### config.mk
export PLATFORM = asap7
export DESIGN_NAME = clkdiv_multi_flat
export DESIGN_NICKNAME = d
export VERILOG_FILES = /design/src/rtl/clkdiv_multi_if.sv /design/src/rtl/clkdiv_multi.sv /design/src/flat_wrapper.sv
export SDC_FILE = /design/constraint.sdc
export NUM_CORES = 1
export LEC_CHECK = 0
export ABC_CLOCK_PERIOD_IN_PS = 233
export BUFFER_PORTS_ARGS = -buffer_cell BUFx2_ASAP7_75t_R
export CORE_AREA = 0.8 0.8 13 13.2
export CORNER = BC
export DETAILED_ROUTE_END_ITERATION = 12
export DIE_AREA = 0 0 13.8 14
export PLACE_DENSITY = 0.59
export SYNTH_ARGS = -nofsm -noshare
export SYNTH_HDL_FRONTEND = slang
export SYNTH_SLANG_ARGS = --single-unit
### constraint.sdc
# times in ps, capacitances in fF
create_clock -name CLK -period 233 [get_ports CLK]
set_clock_uncertainty 15 [all_clocks]
set_input_delay 23.3 -clock CLK [delete_from_list [all_inputs] [get_ports CLK]]
set_output_delay 23.3 -clock CLK [all_outputs]
set_load 2 [all_outputs]
### src/rtl/clkdiv_multi_if.sv
// Control and status bundle for clkdiv_multi: per-channel run/divisor requests
// in, divided clocks and status pulses out.
interface clkdiv_multi_if #(
    parameter int NCHAN = 2,
    parameter int WIDTH = 8
);
    logic [NCHAN-1:0]       enable;
    logic [NCHAN-1:0]       div_load;
    logic [NCHAN*WIDTH-1:0] div_value;
    logic [NCHAN-1:0]       clk_out;
    logic [NCHAN-1:0]       tick;
    logic [NCHAN-1:0]       pending;
    logic [NCHAN-1:0]       load_err;

    modport master (
        output enable, div_load, div_value,
        input  clk_out, tick, pending, load_err
    );

    modport slave (
        input  enable, div_load, div_value,
        output clk_out, tick, pending, load_err
    );
endinterface

### src/rtl/clkdiv_multi.sv
// Multi-channel integer clock divider; each channel swaps divisors and stops
// only on period boundaries so no clk_out phase is ever truncated.
module clkdiv_multi #(
    parameter int NCHAN       = 2,
    parameter int WIDTH       = 8,
    parameter int DEFAULT_DIV = 4
) (
    input  logic          CLK,
    input  logic          RST,
    clkdiv_multi_if.slave bus
);
    typedef enum logic {STOPPED, RUNNING} state_e;

    for (genvar g = 0; g < NCHAN; g++) begin : g_chan
        state_e           state_q, state_d;
        logic [WIDTH-1:0] cnt_q, cnt_d;
        logic [WIDTH-1:0] div_q, div_d;
        logic [WIDTH-1:0] pdiv_q, pdiv_d;
        logic             pend_q, pend_d;
        logic             clk_q, tick_q, err_q;
        logic [WIDTH-1:0] ld_val;
        logic [WIDTH:0]   half;
        logic             running, boundary, ld_ok;

        assign ld_val   = bus.div_value[g*WIDTH +: WIDTH];
        assign ld_ok    = bus.div_load[g] && (ld_val != '0);
        assign running  = (state_q == RUNNING);
        assign boundary = running && (cnt_q == div_q - 1'b1);
        assign half     = ({1'b0, div_q} + 1'b1) >> 1;

        // A load landing in the boundary cycle (or while stopped) is applied
        // on the same edge, so pending never shows for it.
        always_comb begin
            state_d = state_q;
            cnt_d   = cnt_q;
            div_d   = div_q;
            pdiv_d  = pdiv_q;
            pend_d  = pend_q;
            if (ld_ok) begin
                pdiv_d = ld_val;
                pend_d = 1'b1;
            end
            if (pend_d && (!running || boundary)) begin
                div_d  = pdiv_d;
                pend_d = 1'b0;
            end
            case (state_q)
                STOPPED: begin
                    cnt_d = '0;
                    if (bus.enable[g]) state_d = RUNNING;
                end
                RUNNING: begin
                    if (boundary) begin
                        cnt_d = '0;
                        if (!bus.enable[g]) state_d = STOPPED;
                    end else begin
                        cnt_d = cnt_q + 1'b1;
                    end
                end
                default: state_d = STOPPED;
            endcase
        end

        always_ff @(posedge CLK) begin
            if (RST) begin
                state_q <= STOPPED;
                cnt_q   <= '0;
                div_q   <= WIDTH'(DEFAULT_DIV);
                pdiv_q  <= '0;
                pend_q  <= 1'b0;
                clk_q   <= 1'b0;
                tick_q  <= 1'b0;
                err_q   <= 1'b0;
            end else begin
                state_q <= state_d;
                cnt_q   <= cnt_d;
                div_q   <= div_d;
                pdiv_q  <= pdiv_d;
                pend_q  <= pend_d;
                clk_q   <= running && ({1'b0, cnt_q} < half);
                tick_q  <= running && (cnt_q == '0);
                err_q   <= bus.div_load[g] && (ld_val == '0);
            end
        end

        assign bus.clk_out[g]  = clk_q;
        assign bus.tick[g]     = tick_q;
        assign bus.pending[g]  = pend_q;
        assign bus.load_err[g] = err_q;
    end
endmodule

### src/flat_wrapper.sv
// flat-port wrapper written by rule: the top's interface ports become plain ports
module clkdiv_multi_flat 
#(
    parameter int NCHAN       = 2,
    parameter int WIDTH       = 8,
    parameter int DEFAULT_DIV = 4
)
  (CLK, RST, bus_enable, bus_div_load, bus_div_value, bus_clk_out, bus_tick, bus_pending, bus_load_err);
  clkdiv_multi_if #(.NCHAN(NCHAN), .WIDTH(WIDTH)) bus_i ();
  input  logic CLK;
  input  logic RST;
  input wire logic [$bits(bus_i.enable)-1:0] bus_enable;
  input wire logic [$bits(bus_i.div_load)-1:0] bus_div_load;
  input wire logic [$bits(bus_i.div_value)-1:0] bus_div_value;
  output wire logic [$bits(bus_i.clk_out)-1:0] bus_clk_out;
  output wire logic [$bits(bus_i.tick)-1:0] bus_tick;
  output wire logic [$bits(bus_i.pending)-1:0] bus_pending;
  output wire logic [$bits(bus_i.load_err)-1:0] bus_load_err;
  assign bus_i.enable = bus_enable;
  assign bus_i.div_load = bus_div_load;
  assign bus_i.div_value = bus_div_value;
  assign bus_clk_out = bus_i.clk_out;
  assign bus_tick = bus_i.tick;
  assign bus_pending = bus_i.pending;
  assign bus_load_err = bus_i.load_err;
  clkdiv_multi #(.NCHAN(NCHAN), .WIDTH(WIDTH), .DEFAULT_DIV(DEFAULT_DIV)) u_core (.CLK(CLK), .RST(RST), .bus(bus_i));
endmodule
### asap7_excerpts/config.mk
# Some lines of asap7/config.mk
# A value set with ?= is a default, which the design's own settings replace.
export DONT_USE_CELLS          = *x1p*_ASAP7* *xp*_ASAP7*
export DONT_USE_CELLS          += SDF* ICG*
export IO_PLACER_H             ?= M4
export IO_PLACER_V             ?= M5
export PLACE_DENSITY ?= 0.60
export MIN_ROUTING_LAYER       ?= M2
export MIN_CLK_ROUTING_LAYER   ?= M4
export MAX_ROUTING_LAYER       ?= M7
### asap7_excerpts/tech.lef
# Some lines of asap7/lef/asap7_tech_1x_201209.lef
LAYER M2
  TYPE ROUTING ;
  DIRECTION HORIZONTAL ;
  WIDTH 0.018 ;
  PITCH 0.045 0.036 ;
END M2
LAYER M3
  TYPE ROUTING ;
  DIRECTION VERTICAL ;
  PITCH 0.036 ;
  WIDTH 0.018 ;
END M3
LAYER M4
  TYPE ROUTING ;
  DIRECTION HORIZONTAL ;
  PITCH 0.048 ;
  WIDTH 0.024 ;
END M4
LAYER M5
  TYPE ROUTING ;
  DIRECTION VERTICAL ;
  PITCH 0.048 ;
  WIDTH 0.024 ;
END M5
LAYER M6
  TYPE ROUTING ;
  DIRECTION HORIZONTAL ;
  PITCH 0.064 ;
  WIDTH 0.032 ;
END M6
LAYER M7
  TYPE ROUTING ;
  DIRECTION VERTICAL ;
  PITCH 0.064 ;
  WIDTH 0.032 ;
  TYPE ROUTING ;
  DIRECTION VERTICAL ;
END M7
# Some lines of asap7/lef/asap7sc7p5t_28_R_1x_220121a.lef
SITE asap7sc7p5t
  CLASS CORE ;
  SIZE 0.054 BY 0.270 ;
END asap7sc7p5t
### asap7_excerpts/setRC.tcl
# Some lines of asap7/setRC.tcl
# Resistance in kohm and capacitance in fF, per um of wire. Final timing uses extracted values instead.
set_layer_rc -layer M2 -resistance 4.62311E-02 -capacitance 1.84542E-01
set_layer_rc -layer M3 -resistance 3.63251E-02 -capacitance 1.53955E-01
set_layer_rc -layer M4 -resistance 2.03083E-02 -capacitance 1.89434E-01
set_layer_rc -layer M5 -resistance 1.93005E-02 -capacitance 1.71593E-01
set_layer_rc -layer M6 -resistance 1.18619E-02 -capacitance 1.76146E-01
set_layer_rc -layer M7 -resistance 1.25311E-02 -capacitance 1.47030E-01
set_wire_rc -signal -resistance 3.23151E-02 -capacitance 1.73323E-01
set_wire_rc -clock -resistance 5.13971E-02 -capacitance 1.44549E-01
### asap7_excerpts/cells.lib
/* An excerpt, not the whole library; the values are those that the flow read. Cells: for some kinds
   of gate, the type with the most instances after synthesis of run 1. Some cells of the worst setup
   path after synthesis of run 1 are included. Delay tables are given for some arcs of that path,
   cut to the rows and columns near its slews and loads. All files have the units and conditions of
   the first. Everything else is left out. */
/* asap7/lib/NLDM/asap7sc7p5t_INVBUF_RVT_FF_nldm_220122.lib.gz */
library (asap7sc7p5t_INVBUF_RVT_FF_nldm_211120) {
  delay_model : table_lookup;
  capacitive_load_unit (1,ff);
  leakage_power_unit : "1pW";
  time_unit : "1ps";
  voltage_unit : "1V";
  nom_temperature : 0;
  nom_voltage : 0.77;
  operating_conditions (PVT_0P77V_0C) {
    process : 1;
    temperature : 0;
    voltage : 0.77;
  }
  cell (INVx1_ASAP7_75t_R) {
    area : 0.04374;
    leakage_power () {
      value : 32.6162;
    }
    pin (Y) {
      direction : output;
      function : "!A";
      max_capacitance : 46.08;
    }
    pin (A) {
      direction : input;
      capacitance : 0.683716;
    }
  }
}
/* asap7/lib/NLDM/asap7sc7p5t_OA_RVT_FF_nldm_211120.lib.gz */
library (asap7sc7p5t_OA_RVT_FF_nldm_211120) {
  lu_table_template (delay_template_7x7_x1) {
    variable_1 : input_net_transition;
    variable_2 : total_output_net_capacitance;
  }
  cell (OA21x2_ASAP7_75t_R) {
    area : 0.10206;
    pin (Y) {
      direction : output;
      function : "(A1 * B) + (A2 * B)";
      max_capacitance : 92.16;
      timing () {
        related_pin : "A2";
        timing_sense : positive_unate;
        timing_type : combinational;
        cell_rise (delay_template_7x7_x1) {
          index_1 ("10, 20");
          index_2 ("1.44, 2.88");
          values ( \
            "16.5926, 19.1316", \
            "19.3188, 21.8512" \
          );
        }
      }
    }
    pin (A1) {
      direction : input;
      capacitance : 0.618357;
    }
    pin (A2) {
      direction : input;
      capacitance : 0.64849;
    }
    pin (B) {
      direction : input;
      capacitance : 0.636321;
    }
  }
}
/* asap7/lib/NLDM/asap7sc7p5t_SIMPLE_RVT_FF_nldm_211120.lib.gz */
library (asap7sc7p5t_SIMPLE_RVT_FF_nldm_250407) {
  lu_table_template (delay_template_7x7) {
    variable_1 : input_net_transition;
    variable_2 : total_output_net_capacitance;
  }
  cell (AND2x4_ASAP7_75t_R) {
    area : 0.1458;
    pin (Y) {
      direction : output;
      function : "(A * B)";
      max_capacitance : 184.32;
      timing () {
        related_pin : "B";
        timing_sense : positive_unate;
        timing_type : combinational;
        cell_rise (delay_template_7x7) {
          index_1 ("10, 20");
          index_2 ("2.88, 5.76");
          values ( \
            "15.5063, 17.9984", \
            "18.0845, 20.5913" \
          );
        }
      }
    }
    pin (A) {
      direction : input;
      capacitance : 1.12829;
    }
    pin (B) {
      direction : input;
      capacitance : 1.0873;
    }
  }
  cell (NAND2x1_ASAP7_75t_R) {
    area : 0.08748;
    cell_leakage_power : 73.0228;
    leakage_power () {
      value : 73.0228;
    }
    pin (Y) {
      direction : output;
      function : "(!A) + (!B)";
      max_capacitance : 46.08;
      timing () {
        related_pin : "A";
        timing_sense : negative_unate;
        timing_type : combinational;
        cell_fall (delay_template_7x7) {
          index_1 ("5, 10");
          index_2 ("0.72, 1.44");
          values ( \
            "5.66927, 7.16922", \
            "6.52672, 8.19198" \
          );
        }
      }
    }
    pin (A) {
      direction : input;
      capacitance : 1.07898;
    }
    pin (B) {
      direction : input;
      capacitance : 1.08055;
    }
  }
}
/* asap7/lib/NLDM/asap7sc7p5t_SEQ_RVT_FF_nldm_220123.lib */
library (asap7sc7p5t_SEQ_RVT_FF_nldm_220123) {
  lu_table_template (delay_template_7x7) {
    variable_1 : input_net_transition;
    variable_2 : total_output_net_capacitance;
  }
  cell (DFFHQNx1_ASAP7_75t_R) {
    area : 0.2916;
    leakage_power () {
      value : 150.698;
    }
    pin (QN) {
      direction : output;
      function : "IQN";
      max_capacitance : 46.08;
      timing () {
        related_pin : "CLK";
        timing_sense : non_unate;
        timing_type : rising_edge;
        cell_rise (delay_template_7x7) {
          index_1 ("5, 10, 20");
          index_2 ("0.72, 1.44");
          values ( \
            "33.7549, 37.0862", \
            "35.3278, 38.6193", \
            "37.8917, 41.225" \
          );
        }
      }
    }
    pin (CLK) {
      direction : input;
      capacitance : 0.52201;
    }
    pin (D) {
      direction : input;
      capacitance : 0.62135;
    }
    ff (IQN,IQNN) {
      clocked_on : "CLK";
      next_state : "!D";
    }
  }
}
Word level (Yosys, flattened, before mapping)
Cells that the tools add are included. Widths: inputs -> output; s select.

Bits in registers: 58. Logic and storage cells: 66.

Bitwise gates (word level): 2. Add/sub/neg operators: 6. Multiplexer cells: 14. Magnitude comparators: 2. Eq/ne operators: 2. Reductions and logical operators: 24.

Operators with widths (count): $logic_not 8->1 (4); $mux 8 (4); $pmux 8 s2 (2); $add 8x1->9 const B (2); $add 8x1->8 const B (2); $eq 8x8->1 (2); $lt 8x8->1 (2); $reduce_bool 8->1 (2); $sub 8x1->8 const B (2); $logic_and 1x1->1 (12); $mux 1 (6); $pmux 1 s2 (2); $reduce_or 2->1 (2); $logic_not 1->1 (2); $logic_or 1x1->1 (2); $not 1->1 (2).

Depth between registers and ports, before layout
Gate-level depths: netlist of run 1.

Depth in word-level cells: 6. Mapped depth: 11.

Worst setup path after synthesis of run 1
Ideal clock, no wire load.

Path kind: flip-flop to flip-flop. Start point: register u_core.g_chan[1].div_q[2]. End point: register u_core.g_chan[1].div_q[6]. Buffers on the path: 3. Cell stages (with the launch flop): 12. Path slack: -34.3 ps. Setup time: 10.1 ps. Arrival time: 242.2 ps. Path through: DFFHQNx1 > BUFx6f > AND4x2 > AND2x4 > AND3x4 > XNOR2x1 > AND5x2 > OA21x2 > BUFx6f > BUFx12f > NAND2x1 > OA211x2.

Longest elaborated chain between the ends: 5.

Ends and longest elaborated chain: from (decl) (RTL line clkdiv_multi.sv:17) `logic [WIDTH-1:0] div_q, div_d;`; from (signal assigned) (RTL line clkdiv_multi.sv:68) `div_q <= WIDTH'(DEFAULT_DIV);`; from (signal assigned) (RTL line clkdiv_multi.sv:77) `div_q <= div_d;`; $sub 8x1->8 (RTL line clkdiv_multi.sv:28) `assign boundary = running && (cnt_q == div_q - 1'b1);`; $eq 8x8->1 (RTL line clkdiv_multi.sv:28); $logic_and 1x1->1 (RTL line clkdiv_multi.sv:28); $logic_or 1x1->1 (RTL line clkdiv_multi.sv:43) `if (pend_d && (!running || boundary)) begin`; $logic_and 1x1->1 (RTL line clkdiv_multi.sv:43).

Every way passes these cells. A chain may end at the register's enable or synchronous reset.

Final worst setup path of run 1
Start point: register u_core.g_chan[0].div_q[2]. End point: register u_core.g_chan[0].div_q[7].

Longest elaborated chain between the ends: 5.

Ends and longest elaborated chain (RTL line): from (decl) (clkdiv_multi.sv:17); from (signal assigned) (clkdiv_multi.sv:68); from (signal assigned) (clkdiv_multi.sv:77); $sub 8x1->8 (clkdiv_multi.sv:28); $eq 8x8->1 (clkdiv_multi.sv:28); $logic_and 1x1->1 (clkdiv_multi.sv:28); $logic_or 1x1->1 (clkdiv_multi.sv:43); $logic_and 1x1->1 (clkdiv_multi.sv:43).

Every way passes these cells.

The excerpt's cells in the synthesized netlist of run 1
Instances and area: DFFHQNx1 (count 58, area of all instances 16.913 µm²); NAND2x1 (count 47, area of all instances 4.112 µm²); INVx1 (count 40, area of all instances 1.750 µm²); OA21x2 (count 26, area of all instances 2.654 µm²); AND2x4 (count 1, area of all instances 0.146 µm²); types not in the excerpt (31) (count 227, area of all instances 25.194 µm²); total (count 399, area of all instances 50.768 µm²).

Cell delays on the worst setup path before layout of run 1
Ideal clock, no wire load.

Path kind: flip-flop to flip-flop. Clock arrival at the launching flip-flop: 0.0 ps.

Arcs: DFFHQNx1 (pins CLK->QN, edges rise->rise, slew at the input 0.0 ps, load 1.33 fF, cell delay 35.1 ps); BUFx6f (pins A->Y, edges rise->rise, slew at the input 16.7 ps, load 6.64 fF, cell delay 16.6 ps); AND4x2 (pins C->Y, edges rise->rise, slew at the input 10.2 ps, load 2.81 fF, cell delay 29.9 ps); AND2x4 (pins B->Y, edges rise->rise, slew at the input 16.3 ps, load 3.86 fF, cell delay 18.0 ps); AND3x4 (pins C->Y, edges rise->rise, slew at the input 10.0 ps, load 1.68 fF, cell delay 20.4 ps); XNOR2x1 (pins B->Y, edges rise->rise, slew at the input 8.9 ps, load 1.07 fF, cell delay 15.8 ps); AND5x2 (pins C->Y, edges rise->rise, slew at the input 14.8 ps, load 1.73 fF, cell delay 29.9 ps); OA21x2 (pins A2->Y, edges rise->rise, slew at the input 13.1 ps, load 1.33 fF, cell delay 17.2 ps); BUFx6f (pins A->Y, edges rise->rise, slew at the input 8.9 ps, load 8.00 fF, cell delay 15.2 ps); BUFx12f (pins A->Y, edges rise->rise, slew at the input 11.4 ps, load 7.23 fF, cell delay 14.1 ps); NAND2x1 (pins A->Y, edges rise->fall, slew at the input 8.0 ps, load 0.43 fF, cell delay 5.5 ps); OA211x2 (pins B->Y, edges fall->fall, slew at the input 6.5 ps, load 0.62 fF, cell delay 24.4 ps).

Arrival time: 242.2 ps. Required time: 207.9 ps. Path slack: -34.3 ps.

==> results of run 1 <==
-- final timing paths --
path                              start                          to  slack [ps]
max           u_core.g_chan[0].div_q[2]   u_core.g_chan[0].div_q[7]         -16
min                    bus_div_value[7]  u_core.g_chan[0].pdiv_q[7]           2
max reg2reg   u_core.g_chan[0].div_q[2]   u_core.g_chan[0].div_q[7]         -16
min reg2reg  u_core.g_chan[0].pdiv_q[1]  u_core.g_chan[0].pdiv_q[1]          31
-- cells in the mapped netlist (all sizes together) --
cell type  instances  area share (%)
AND2              14             2.5
AND3              23             4.2
AND4               8             1.6
AND5               6             2.4
AO21              19             3.3
AO221              1            0.29
AO31               2            0.92
AO32               2            0.46
AOI21              2            0.46
AOI211             1            0.34
AOI22              1            0.29
BUF               35             6.4
DFFHQN            58              33
INV               40             3.4
MAJ                3            0.78
NAND2             47             8.1
NOR2              22             3.8
NOR3               2            0.63
OA21              26             5.2
OA211             20             4.6
OA22               1            0.29
OAI21              9             2.1
OR2                7             1.2
OR3               13             2.2
OR4                4            0.80
OR5                2            0.46
XNOR2             18             5.7
XOR2              13             4.1
-- sequential cells by signal, summed over array words and instances (netlist names) --
signal	cells
u_core.g_chan.running	2
u_core.g_chan.pdiv_q	16
u_core.g_chan.div_q	16
u_core.g_chan.cnt_q	16
u_core.g_chan.pend_q	2
u_core.g_chan.err_q	2
u_core.g_chan.clk_q	2
u_core.g_chan.tick_q	2
-- kinds of logic after synthesis --
logic type,count (synthesis),synth area share (%)
simple gates,148,28.0
compound gates,84,18.2
buf+inv,75,9.88
flops,58,33.3
xor+xnor,31,9.82
fa+ha+maj,3,0.775
-- area by class of cell --
class	instances	area, µm²
Tap cell	90	2.62
Fill cell	741	84.5
Timing Repair Buffer	127	10.7
Multi-Input combinational cell	267	29.2
Sequential cell	58	16.9
Clock inverter	6	0.569
Inverter	40	1.75
Clock buffer	10	1.36
-- routing by layer --
metal	global-route usage (%)	vias up	wire length, µm
M7	0	-	0
M2	13.2	1974	391
M6	0	0	0
M4	1.82	30	40
M5	2.44	0	29
M3	12.9	110	473
M1	-	1538	-
-- layout by cell type, fill, tap and decap left out, types with 3 or more instances in the layout --
master / n
AND2x2: 13
AND3x1: 21
AND4x1: 7
AND5x1: 3
AND5x2: 3
AO21x1: 19
BUFx2: 65
BUFx3: 53
BUFx4: 9
BUFx6f: 9
DFFHQNx1: 56
INVx1: 40
INVx5: 3
MAJx2: 3
NAND2x1: 44
NAND2x2: 3
NOR2x1: 22
OA211x2: 20
OA21x2: 27
OAI21x1: 9
OR2x2: 7
OR3x1: 13
OR4x1: 4
XNOR2x2: 17
XOR2x2: 13
-- worst register-to-register path: cells and delay by family, from the launching register on --
family	cells	stage delay [ps]
compound gates	4	76
flops	1	45
xor+xnor	1	23
buf+inv	2	33
simple gates	3	56
-- through the flow --
step / worst slack [ps] / utilization, % / cell area [µm²] / setup TNS, ps / hold WS (ps)
final: -15.9 / 42.8 / 63.2 / -316 / 2.13
after global routing: -21.3 / 42.8 / 63.2 / -484 / 0.269
after CTS: -15.5 / 42.5 / 62.7 / -296 / 0.0819
after floorplan: -29.4 / - / 51.2 / -398 / 11.3
after detailed placement: -21.5 / 39.2 / 57.8 / -498 / 24.5
after global placement: -18.7 / 39.2 / 57.8 / -413 / 24.1
-- power breakdown --
part / leakage (nW) / total [W] / switching [W] / internal [W]
logic: 33.4 / 0.000279 / 0.000121 / 0.000158
clock network: 1.58 / 0.000339 / 0.000172 / 0.000168
registers: 9.45 / 0.000419 / 0.0000156 / 0.000404
-- what timing repair did --
item / 4_1_cts / 5_1_grt
hold buffers: 33 / 2
hold endpoints to repair: 20 / 2
pin swaps: 26 / 11
setup buffers: 4 / 2
endpoints found under the setup margin: 28 / 37
gates resized for setup: 2 / 2
cloned: 2 / 0
==> metrics.yaml, run 1 <==
critical_path:
  path_max_fanout: 6
  path_depth: 10
  worstSetupEndpointType: "register"
  cp_slowest_cell: "DFFHQNx1"
  cp_cell_sequence: "BUFx6f -> XNOR2x2 -> AND3x1 -> AO21x1 -> AO21x1 -> AND5x2 -> OA22x2 -> BUFx6f -> NAND2x2 -> OA211x2"
  r2r_cells: 10
  cp_num_buf_inv: 2
  crit_family: "compound AO/OA/AOI/OAI gates"
  critPathKind: "register to register"
  cpPeakStageDelay_ps: 45
  critical_path_required_ps: 264
  start_kind: "register"
  cp_data_arrival_time_ps: 280
clock_tree:
  numCtsBuffers: 9
  insertion_delay_ps: 47
  numClockSinks: 58
  path_clk_slew_ps: 18
  clock-root-buffer: "BUFx4"
  tritoncts: "built"
  clock_path_buffers: 2
  htree_levels: 3
yosys:
  ys_ff_latch: 58
  avgSynthCellArea_um2: 0.127
  synth_cell_types: 36
  syn_area_um2: 50.8
  syn_inst: 399
  yosysWarningCount: 1
  synth_fp_nets: 421
  ys_seq_area_share_pct: 33.3
detailed_routing:
  drt-wirelength-per-cell_um: 1.56
  drc: 0
  dr.pass1.iters: 3
  wl_um: 935
  postRouteAntennaNets: 0
  vias_per_cell: 6.11
  num_vias: 3652
  drt_iter0_drc: 63
timing:
  drv_slew: 0
  worst_slack_ps: -15.9
  rsz0062_at_grt: "yes"
  fmax_mhz: 4020
  worst_pin_slew_ps: 87.3
  post-route-period-util_pct: 107
  setup_viol: 28
  finalHoldViolCount: 0
  slew_headroom_pct: 72.7
  period_needed_ps: 249
placed_design:
  portBuffers: 29
  post-place-cells: 539
  finalWeightedCongestion: 0.532
  dp_hpwl_um: 687
floorplanning:
  pin_count: 30
  coreArea_um2: 148
  die_height_um: 14
  start_util_pct: 34.4
  fp.dieW_um: 13.8
  dieArea_um2: 193
  row_count: 45
layout:
  fin_cells: 598
  area_growth_pct: 24.4
  drive_above_1_share_pct: 50.8
  antennaDiodeCount: 0
  fin_nets: 525
pwr:
  p_leak_nw: 44.5
  p_per_area_nw_per_um2: 16400
  power_w: 0.00104
  peakVddDrop_uv: 4740
status:
  run_status: "finished with violations"
  violations: "negative setup slack"
global_routing:
  grt_overflow: 0
  grt_max_degree: 19
  grt_pass1_wl_um: 1560
  grt.total_usage_pct: 6.23
  grt_pass1_vias: 3582
min_path:
  holdPathStages: 5
  hold_path.class: "input port to register"
flow_run:
  drv_cap: 0
(Power assumes the default switching activity.)
==> run 2, diff against run 1 <==
--- a/config.mk
+++ b/config.mk
@@ -12,6 +12,7 @@
 export DETAILED_ROUTE_END_ITERATION = 12
 export DIE_AREA = 0 0 13.8 14
 export PLACE_DENSITY = 0.59
+export SKIP_CTS_REPAIR_TIMING = 1
 export SYNTH_ARGS = -nofsm -noshare
 export SYNTH_HDL_FRONTEND = slang
 export SYNTH_SLANG_ARGS = --single-unit
==> constraint.sdc (replaced) <==
# times in ps, capacitances in fF
create_clock -name CLK -period 233 [get_ports CLK]
set_clock_uncertainty 15 [all_clocks]
set_input_delay 23.3 -clock CLK [delete_from_list [all_inputs] [get_ports CLK]]
set_output_delay 23.3 -clock CLK [all_outputs]
set_load 1 [all_outputs]
==> metrics.yaml, run 2 (synthesized netlist as in run 1, its figures left out) <==
layout:
  final_cell_mix: "65 x BUFx2, 56 x DFFHQNx1, 54 x BUFx3"
  fin_nets: 526  # +0.19%
  area_growth_pct: 24.8
  drive_above_1_share_pct: 51.1  # +0.29 points
  final_common_cell: "BUFx2"
  fin_cells: 599  # +0.17%
  top_regs: "u_core.g_chan.cnt_q (16), u_core.g_chan.div_q (16), u_core.g_chan.pdiv_q (16)"
  antennaDiodeCount: 0  # unchanged
placed_design:
  dp_slack_ps: -21.5  # unchanged
  post-place-cells: 539  # unchanged
  finalWeightedCongestion: 0.532  # unchanged
  dp_hpwl_um: 687  # unchanged
  portBuffers: 29  # unchanged
clock_tree:
  numCtsBuffers: 9  # unchanged
  clock_path_buffers: 2  # unchanged
  insertion_delay_ps: 47  # about the same
  numClockSinks: 58  # unchanged
  tritoncts: "built"
  path_clk_slew_ps: 18  # about the same
  clock-root-buffer: "BUFx4"
  htree_levels: 3  # unchanged
timing:
  worst_slack_ps: -16.1  # -0.241 ps
  fmax_mhz: 4010  # about the same
  drv_slew: 0  # unchanged
  period_needed_ps: 249  # +0.241 ps
  worst_pin_slew_ps: 88.9  # +1.53 ps
  post-route-period-util_pct: 107  # about the same
  setup_viol: 28  # unchanged
  rsz0062_at_grt: "yes"
  finalHoldViolCount: 0  # unchanged
  slew_headroom_pct: 72.2  # -0.48 points
  hold_slack_ps: 1.94  # -0.193 ps
global_routing:
  grt.total_usage_pct: 5.89  # -0.34 points
  grt_max_degree: 19  # unchanged
  grt_pass1_wl_um: 1470  # -5.4%
  grt_overflow: 0  # unchanged
  grt_pass1_vias: 3384  # -5.5%
floorplanning:
  die_height_um: 14  # unchanged
  dieArea_um2: 193  # unchanged
  row_count: 45  # unchanged
  pin_count: 30  # unchanged
  coreArea_um2: 148  # unchanged
  fp.dieW_um: 13.8  # unchanged
  start_util_pct: 34.4  # unchanged
pwr:
  p_leak_nw: 44.6  # +0.20%
  p_per_area_nw_per_um2: 16400  # -0.34%
  peakVddDrop_uv: 4780  # +0.83%
detailed_routing:
  drc: 0  # unchanged
  dr.pass1.iters: 3  # unchanged
  wl_m2_um: 395  # +1.0%
  wl_um: 944  # +0.96%
  drt-wirelength-per-cell_um: 1.58  # +0.79%
  vias_per_cell: 6.06  # -0.80%
  postRouteAntennaNets: 0  # unchanged
  wl_m4_um: 40  # unchanged
  drt_iter0_drc: 70  # +11%
  m3_length_um: 477  # +0.85%
  num_vias: 3629  # -0.63%
critical_path:
  cp_slowest_cell: "DFFHQNx1"
  cp_cell_sequence: "BUFx6f -> XNOR2x2 -> AND3x1 -> AO21x1 -> AO21x1 -> AND5x2 -> OA22x2 -> BUFx6f -> NAND2x1 -> OA211x2"
  cp_data_arrival_time_ps: 274  # -6 ps
  critPathKind: "register to register"
  start_kind: "register"
  critical_path_required_ps: 258  # -6 ps
  cpPeakStageDelay_ps: 45  # about the same
  worstSetupEndpointType: "register"
  path_max_fanout: 6  # unchanged
min_path:
  hold_path.class: "input port to register"
flow_run:
  drv_cap: 0  # unchanged
status:
  run_status: "finished with violations"
  violations: "negative setup slack"
## run 2: changes by cell type in the layout (fill, tap and decap cells not counted)
cell	before	now
BUFx3	53	54
BUFx4f	0	1
BUFx6f	9	8
NOR3x1	2	1
NOR3x2	0	1
## run 2: per-layer routing
metal	track usage, %	share of wire (%)	vias to the layer above
M1	-	-	1539
M2	12.7	42	1955
M3	11.7	51	105
M4	1.94	4.2	30
M5	2.39	3.2	0
M6	0	0	0
M7	0	0	-
## run 2: final timing paths
check / startpoint / end / slack, ps / cells after the start
setup / recovery: u_core.g_chan[0].div_q[2] / u_core.g_chan[0].div_q[5] / -16 / 10
hold / removal: bus_div_value[13] / u_core.g_chan[1].pdiv_q[5] / 2 / 5
setup reg to reg: u_core.g_chan[0].div_q[2] / u_core.g_chan[0].div_q[5] / -16 / 10
hold reg to reg: u_core.g_chan[0].pdiv_q[1] / u_core.g_chan[0].pdiv_q[1] / 31 / 2
## run 2: area by class of cell
class / instances / area (µm²)
timing repair buffer: 128 / 10.7
multi-input combinational: 267 / 29.4
sequential: 58 / 16.9
tap: 90 / 2.62
inverter: 40 / 1.75
clock buffer: 10 / 1.36
clock inverter: 6 / 0.569
fill: 748 / 84.3
## run 2: worst max-delay path, delay by kind of cell (launching register included)
family	cells	cell delay (ps)
compound gates	4	74
simple gates	3	45
flops	1	45
xor+xnor	1	27
buf+inv	2	33
## run 2: metrics by stage
| step | total power, W | area [µm²] | utilization [%] | setup TNS [ps] |
|---|---|---|---|---|
| global placement | 0.000688 | 57.8 | 39.2 | -413 |
| detailed placement | 0.000689 | 57.8 | 39.2 | -498 |
| finish | 0.00104 | 63.4 | 42.9 | -235 |
| floorplan | 0.000648 | 51.2 | - | -398 |
| CTS | 0.00102 | 59.7 | 40.5 | -420 |
| global route | 0.00107 | 63.4 | 42.9 | -398 |
## run 2: power by group
group / internal (W) / switching (W) / leakage (nW) / total, W
logic: 0.000158 / 0.000121 / 33.5 / 0.000278
registers: 0.000404 / 0.0000160 / 9.45 / 0.000420
clock network: 0.000168 / 0.000171 / 1.58 / 0.000339
==> run 3, diff against run 2 <==
--- a/config.mk
+++ b/config.mk
@@ -5,12 +5,13 @@
 export SDC_FILE = /design/constraint.sdc
 export NUM_CORES = 1
 export LEC_CHECK = 0
+export ABC_AREA = 1
 export ABC_CLOCK_PERIOD_IN_PS = 233
 export BUFFER_PORTS_ARGS = -buffer_cell BUFx2_ASAP7_75t_R
-export CORE_AREA = 0.8 0.8 13 13.2
+export CORE_AREA = 0.8 0.8 13.8 14
 export CORNER = BC
 export DETAILED_ROUTE_END_ITERATION = 12
-export DIE_AREA = 0 0 13.8 14
+export DIE_AREA = 0 0 14.6 14.8
 export PLACE_DENSITY = 0.59
 export SKIP_CTS_REPAIR_TIMING = 1
 export SYNTH_ARGS = -nofsm -noshare
==> metrics.yaml, run 3 <==
layout:
  final_common_cell: "INVx1"
  final_cell_mix: "70 x INVx1, 60 x BUFx2, 57 x BUFx3"
  top_regs: "u_core.g_chan.cnt_q (16), u_core.g_chan.div_q (16), u_core.g_chan.pdiv_q (16)"
  finalCoreUtilization_pct: 42.7  # -0.21 points
  multi_input_area_um2: 36.2  # +23%
  fin_nets: 614  # +17%
  fin_cells: 693  # +16%
  area_growth_pct: 24.9  # about the same
  drive_above_1_share_pct: 42.2  # -8.9 points
  fillers: 840  # +12%
  regArea_um2: 17.0  # about the same
  antennaDiodeCount: 0  # unchanged
timing:
  worst_slack_ps: -10.4  # +5.76 ps
  totalNegativeSetupSlack_ps: -153  # +81.7 ps
  period_needed_ps: 243  # -5.76 ps
  slew_headroom_pct: 75.1  # +2.8 points
  setup_viol: 31  # +11%
  finalHoldViolCount: 0  # unchanged
  worst_pin_slew_ps: 79.8  # -9.09 ps
  post-route-period-util_pct: 104  # -2.5 points
  drv_slew: 0  # unchanged
  fmax_mhz: 4110  # +2.4%
  rsz0062_at_grt: "yes"
yosys:
  synthDominantCellAreaShare_pct: 29.4  # -3.9 points
  yosysMostFrequentCell: "INVx1"
  yosys-top-cells-area: "DFFHQNx1 29%, XOR2x2 8.9%, NAND2x1 8.1%, NOR2x1 7.6%, OAI21x1 7.5%"
  ys_ff_latch: 58  # unchanged
  yosysTopAreaCell: "DFFHQNx1"
  ys.flop_type: "DFFHQNx1"
  avgSynthCellArea_um2: 0.119  # -6.2%
  synth_fp_nets: 503  # +19%
  syn_inst: 481  # +21%
  synth_cell_types: 31  # -14%
  ys_seq_area_share_pct: 29.4  # -3.9 points
  async_flop_share_pct: 0  # unchanged
  synth_common_cells: "71 x INVx1, 58 x DFFHQNx1, 53 x NAND2x1, 50 x NOR2x1, 37 x OAI21x1"
  syn_area_um2: 57.4  # +13%
  yosysWarningCount: 1  # unchanged
clock_tree:
  clock-root-buffer: "BUFx4"
  htree_levels: 3  # unchanged
  clock_path_buffers: 2  # unchanged
  numClockSinks: 58  # unchanged
  tritoncts: "built"
  numCtsBuffers: 9  # unchanged
  insertion_delay_ps: 47  # about the same
  path_clk_slew_ps: 16  # -2 ps
pwr:
  p_sw_w: 0.000356  # +16%
  p_int_w: 0.000886  # +22%
  p_per_area_nw_per_um2: 17300  # +5.8%
  combPwrFrac_pct: 30.2  # +3.4 points
  p_leak_nw: 49.7  # +11%
  clock_power_share_pct: 35.9  # +3.2 points
  seqPwrFrac_pct: 33.9  # -6.6 points
  p_sw_share_pct: 28.7  # -1.0 points
  peakVddDrop_uv: 4740  # -0.86%
global_routing:
  grt_pass1_vias: 3703  # +9.4%
  grt.total_usage_pct: 6.05  # +0.16 points
  grt_overflow: 0  # unchanged
  grt_pass1_wl_um: 1650  # +12%
  grt_max_degree: 32  # +13
floorplanning:
  fp.dieW_um: 14.6  # +5.8%
  pin_count: 30  # unchanged
  coreArea_um2: 168  # +14%
  row_count: 48  # +6.7%
  die_height_um: 14.8  # +5.7%
  dieArea_um2: 216  # +12%
  start_util_pct: 34.2  # -0.20 points
min_path:
  hold_path.class: "input port to register"
detailed_routing:
  vias_per_cell: 5.75  # -5.1%
  num_vias: 3986  # +9.8%
  drt_iter0_drc: 58  # -17%
  postRouteAntennaNets: 0  # unchanged
  wl_um: 1020  # +8.3%
  drt-wirelength-per-cell_um: 1.47  # -6.4%
  dr.pass1.iters: 4  # +1
  drc: 0  # unchanged
critical_path:
  start_kind: "register"
  cp_slowest_cell: "DFFHQNx2"
  cp_cell_sequence: "NAND2x2 -> NOR2x2 -> XOR2x2 -> XOR2x2 -> NOR2x1 -> NAND3x1 -> BUFx3 -> AND2x4 -> AND3x1"
  cp_data_arrival_time_ps: 267  # -7 ps
  path_common_cell: "XOR2x2"
  path_max_fanout: 7  # +1
  worstSetupEndpointType: "register"
  critPathKind: "register to register"
  cpPeakStageDelay_ps: 51  # +7 ps
  critical_path_required_ps: 257  # about the same
status:
  violations: "negative setup slack"
  run_status: "finished with violations"
placed_design:
  portBuffers: 29  # unchanged
  dp_slack_ps: -13.5  # +7.99 ps
  finalWeightedCongestion: 0.545  # +2.5%
  post-place-cells: 637  # +18%
  dp_hpwl_um: 805  # +17%
flow_run:
  drv_cap: 0  # unchanged
## run 3: final timing paths
| kind | depth (start not counted) | startpoint | slack (ps) | endpoint |
|---|---|---|---|---|
| hold reg to reg | 1 | u_core.g_chan[1].cnt_q[3] | 29 | u_core.g_chan[1].tick_q |
| setup / recovery | 9 | u_core.g_chan[1].div_q[0] | -10 | u_core.g_chan[1].cnt_q[1] |
| setup reg to reg | 9 | u_core.g_chan[1].div_q[0] | -10 | u_core.g_chan[1].cnt_q[1] |
| hold / removal | 4 | bus_div_value[14] | 5 | u_core.g_chan[1].pdiv_q[6] |
## run 3: cell type report
cell class / count / share of cell area [%]
repair buffers: 121 / 13.9
flip-flops and latches: 58 / 23.6
well taps: 96 / 3.90
multi-input cells: 330 / 50.5
inverters: 72 / 4.45
clock buffers: 16 / 3.64
## run 3: metal layers
metal	part of all wire, %	wire length (µm)	track usage (%)
M2	42	425	13.2
M4	4.8	49	1.61
M5	2.8	29	2.44
M6	0	0	0
M3	51	517	12.2
M7	0	0	0
## run 3: through the flow
| step | power [W] | instance area (µm²) | hold WS (ps) |
|---|---|---|---|
| 4_1_cts | 0.00123 | 68.0 | -30.0 |
| 5_1_grt | 0.00128 | 71.7 | 2.19 |
| 3_3_place_gp | 0.000784 | 65.3 | 22.4 |
| 6_report | 0.00124 | 71.7 | 5.33 |
| 3_5_place_dp | 0.000787 | 65.3 | 22.0 |
| 2_1_floorplan | 0.000718 | 57.6 | 8.97 |
## run 3: power groups by stage
stage | Clock [W] | Sequential (W) | Combinational (W)
after floorplan | 0 | 0.000434 | 0.000284
after global placement | 0 | 0.000434 | 0.000350
after detailed placement | 0 | 0.000434 | 0.000353
after CTS | 0.000450 | 0.000422 | 0.000354
after global routing | 0.000463 | 0.000422 | 0.000392
final | 0.000446 | 0.000421 | 0.000375
## run 3: worst max-delay path: cells and delay by family (launching register included)
family	cells	cell delay, ps
and+or+nand+nor	6	95
buffers and inverters	1	18
DFF	1	51
xor gates and xnor gates	2	53
## run 3: logic make-up (layout without fill, tap and decap cells)
kind of cell | Yosys count | count (layout) | synth area share, %
AND/OR/NAND/NOR | 197 | 198 | 33.2
AO/OA/AOI/OAI | 95 | 95 | 18.1
buffers and inverters | 94 | 209 | 8.96
flip-flops | 58 | 58 | 29.4
XOR/XNOR | 37 | 37 | 10.4
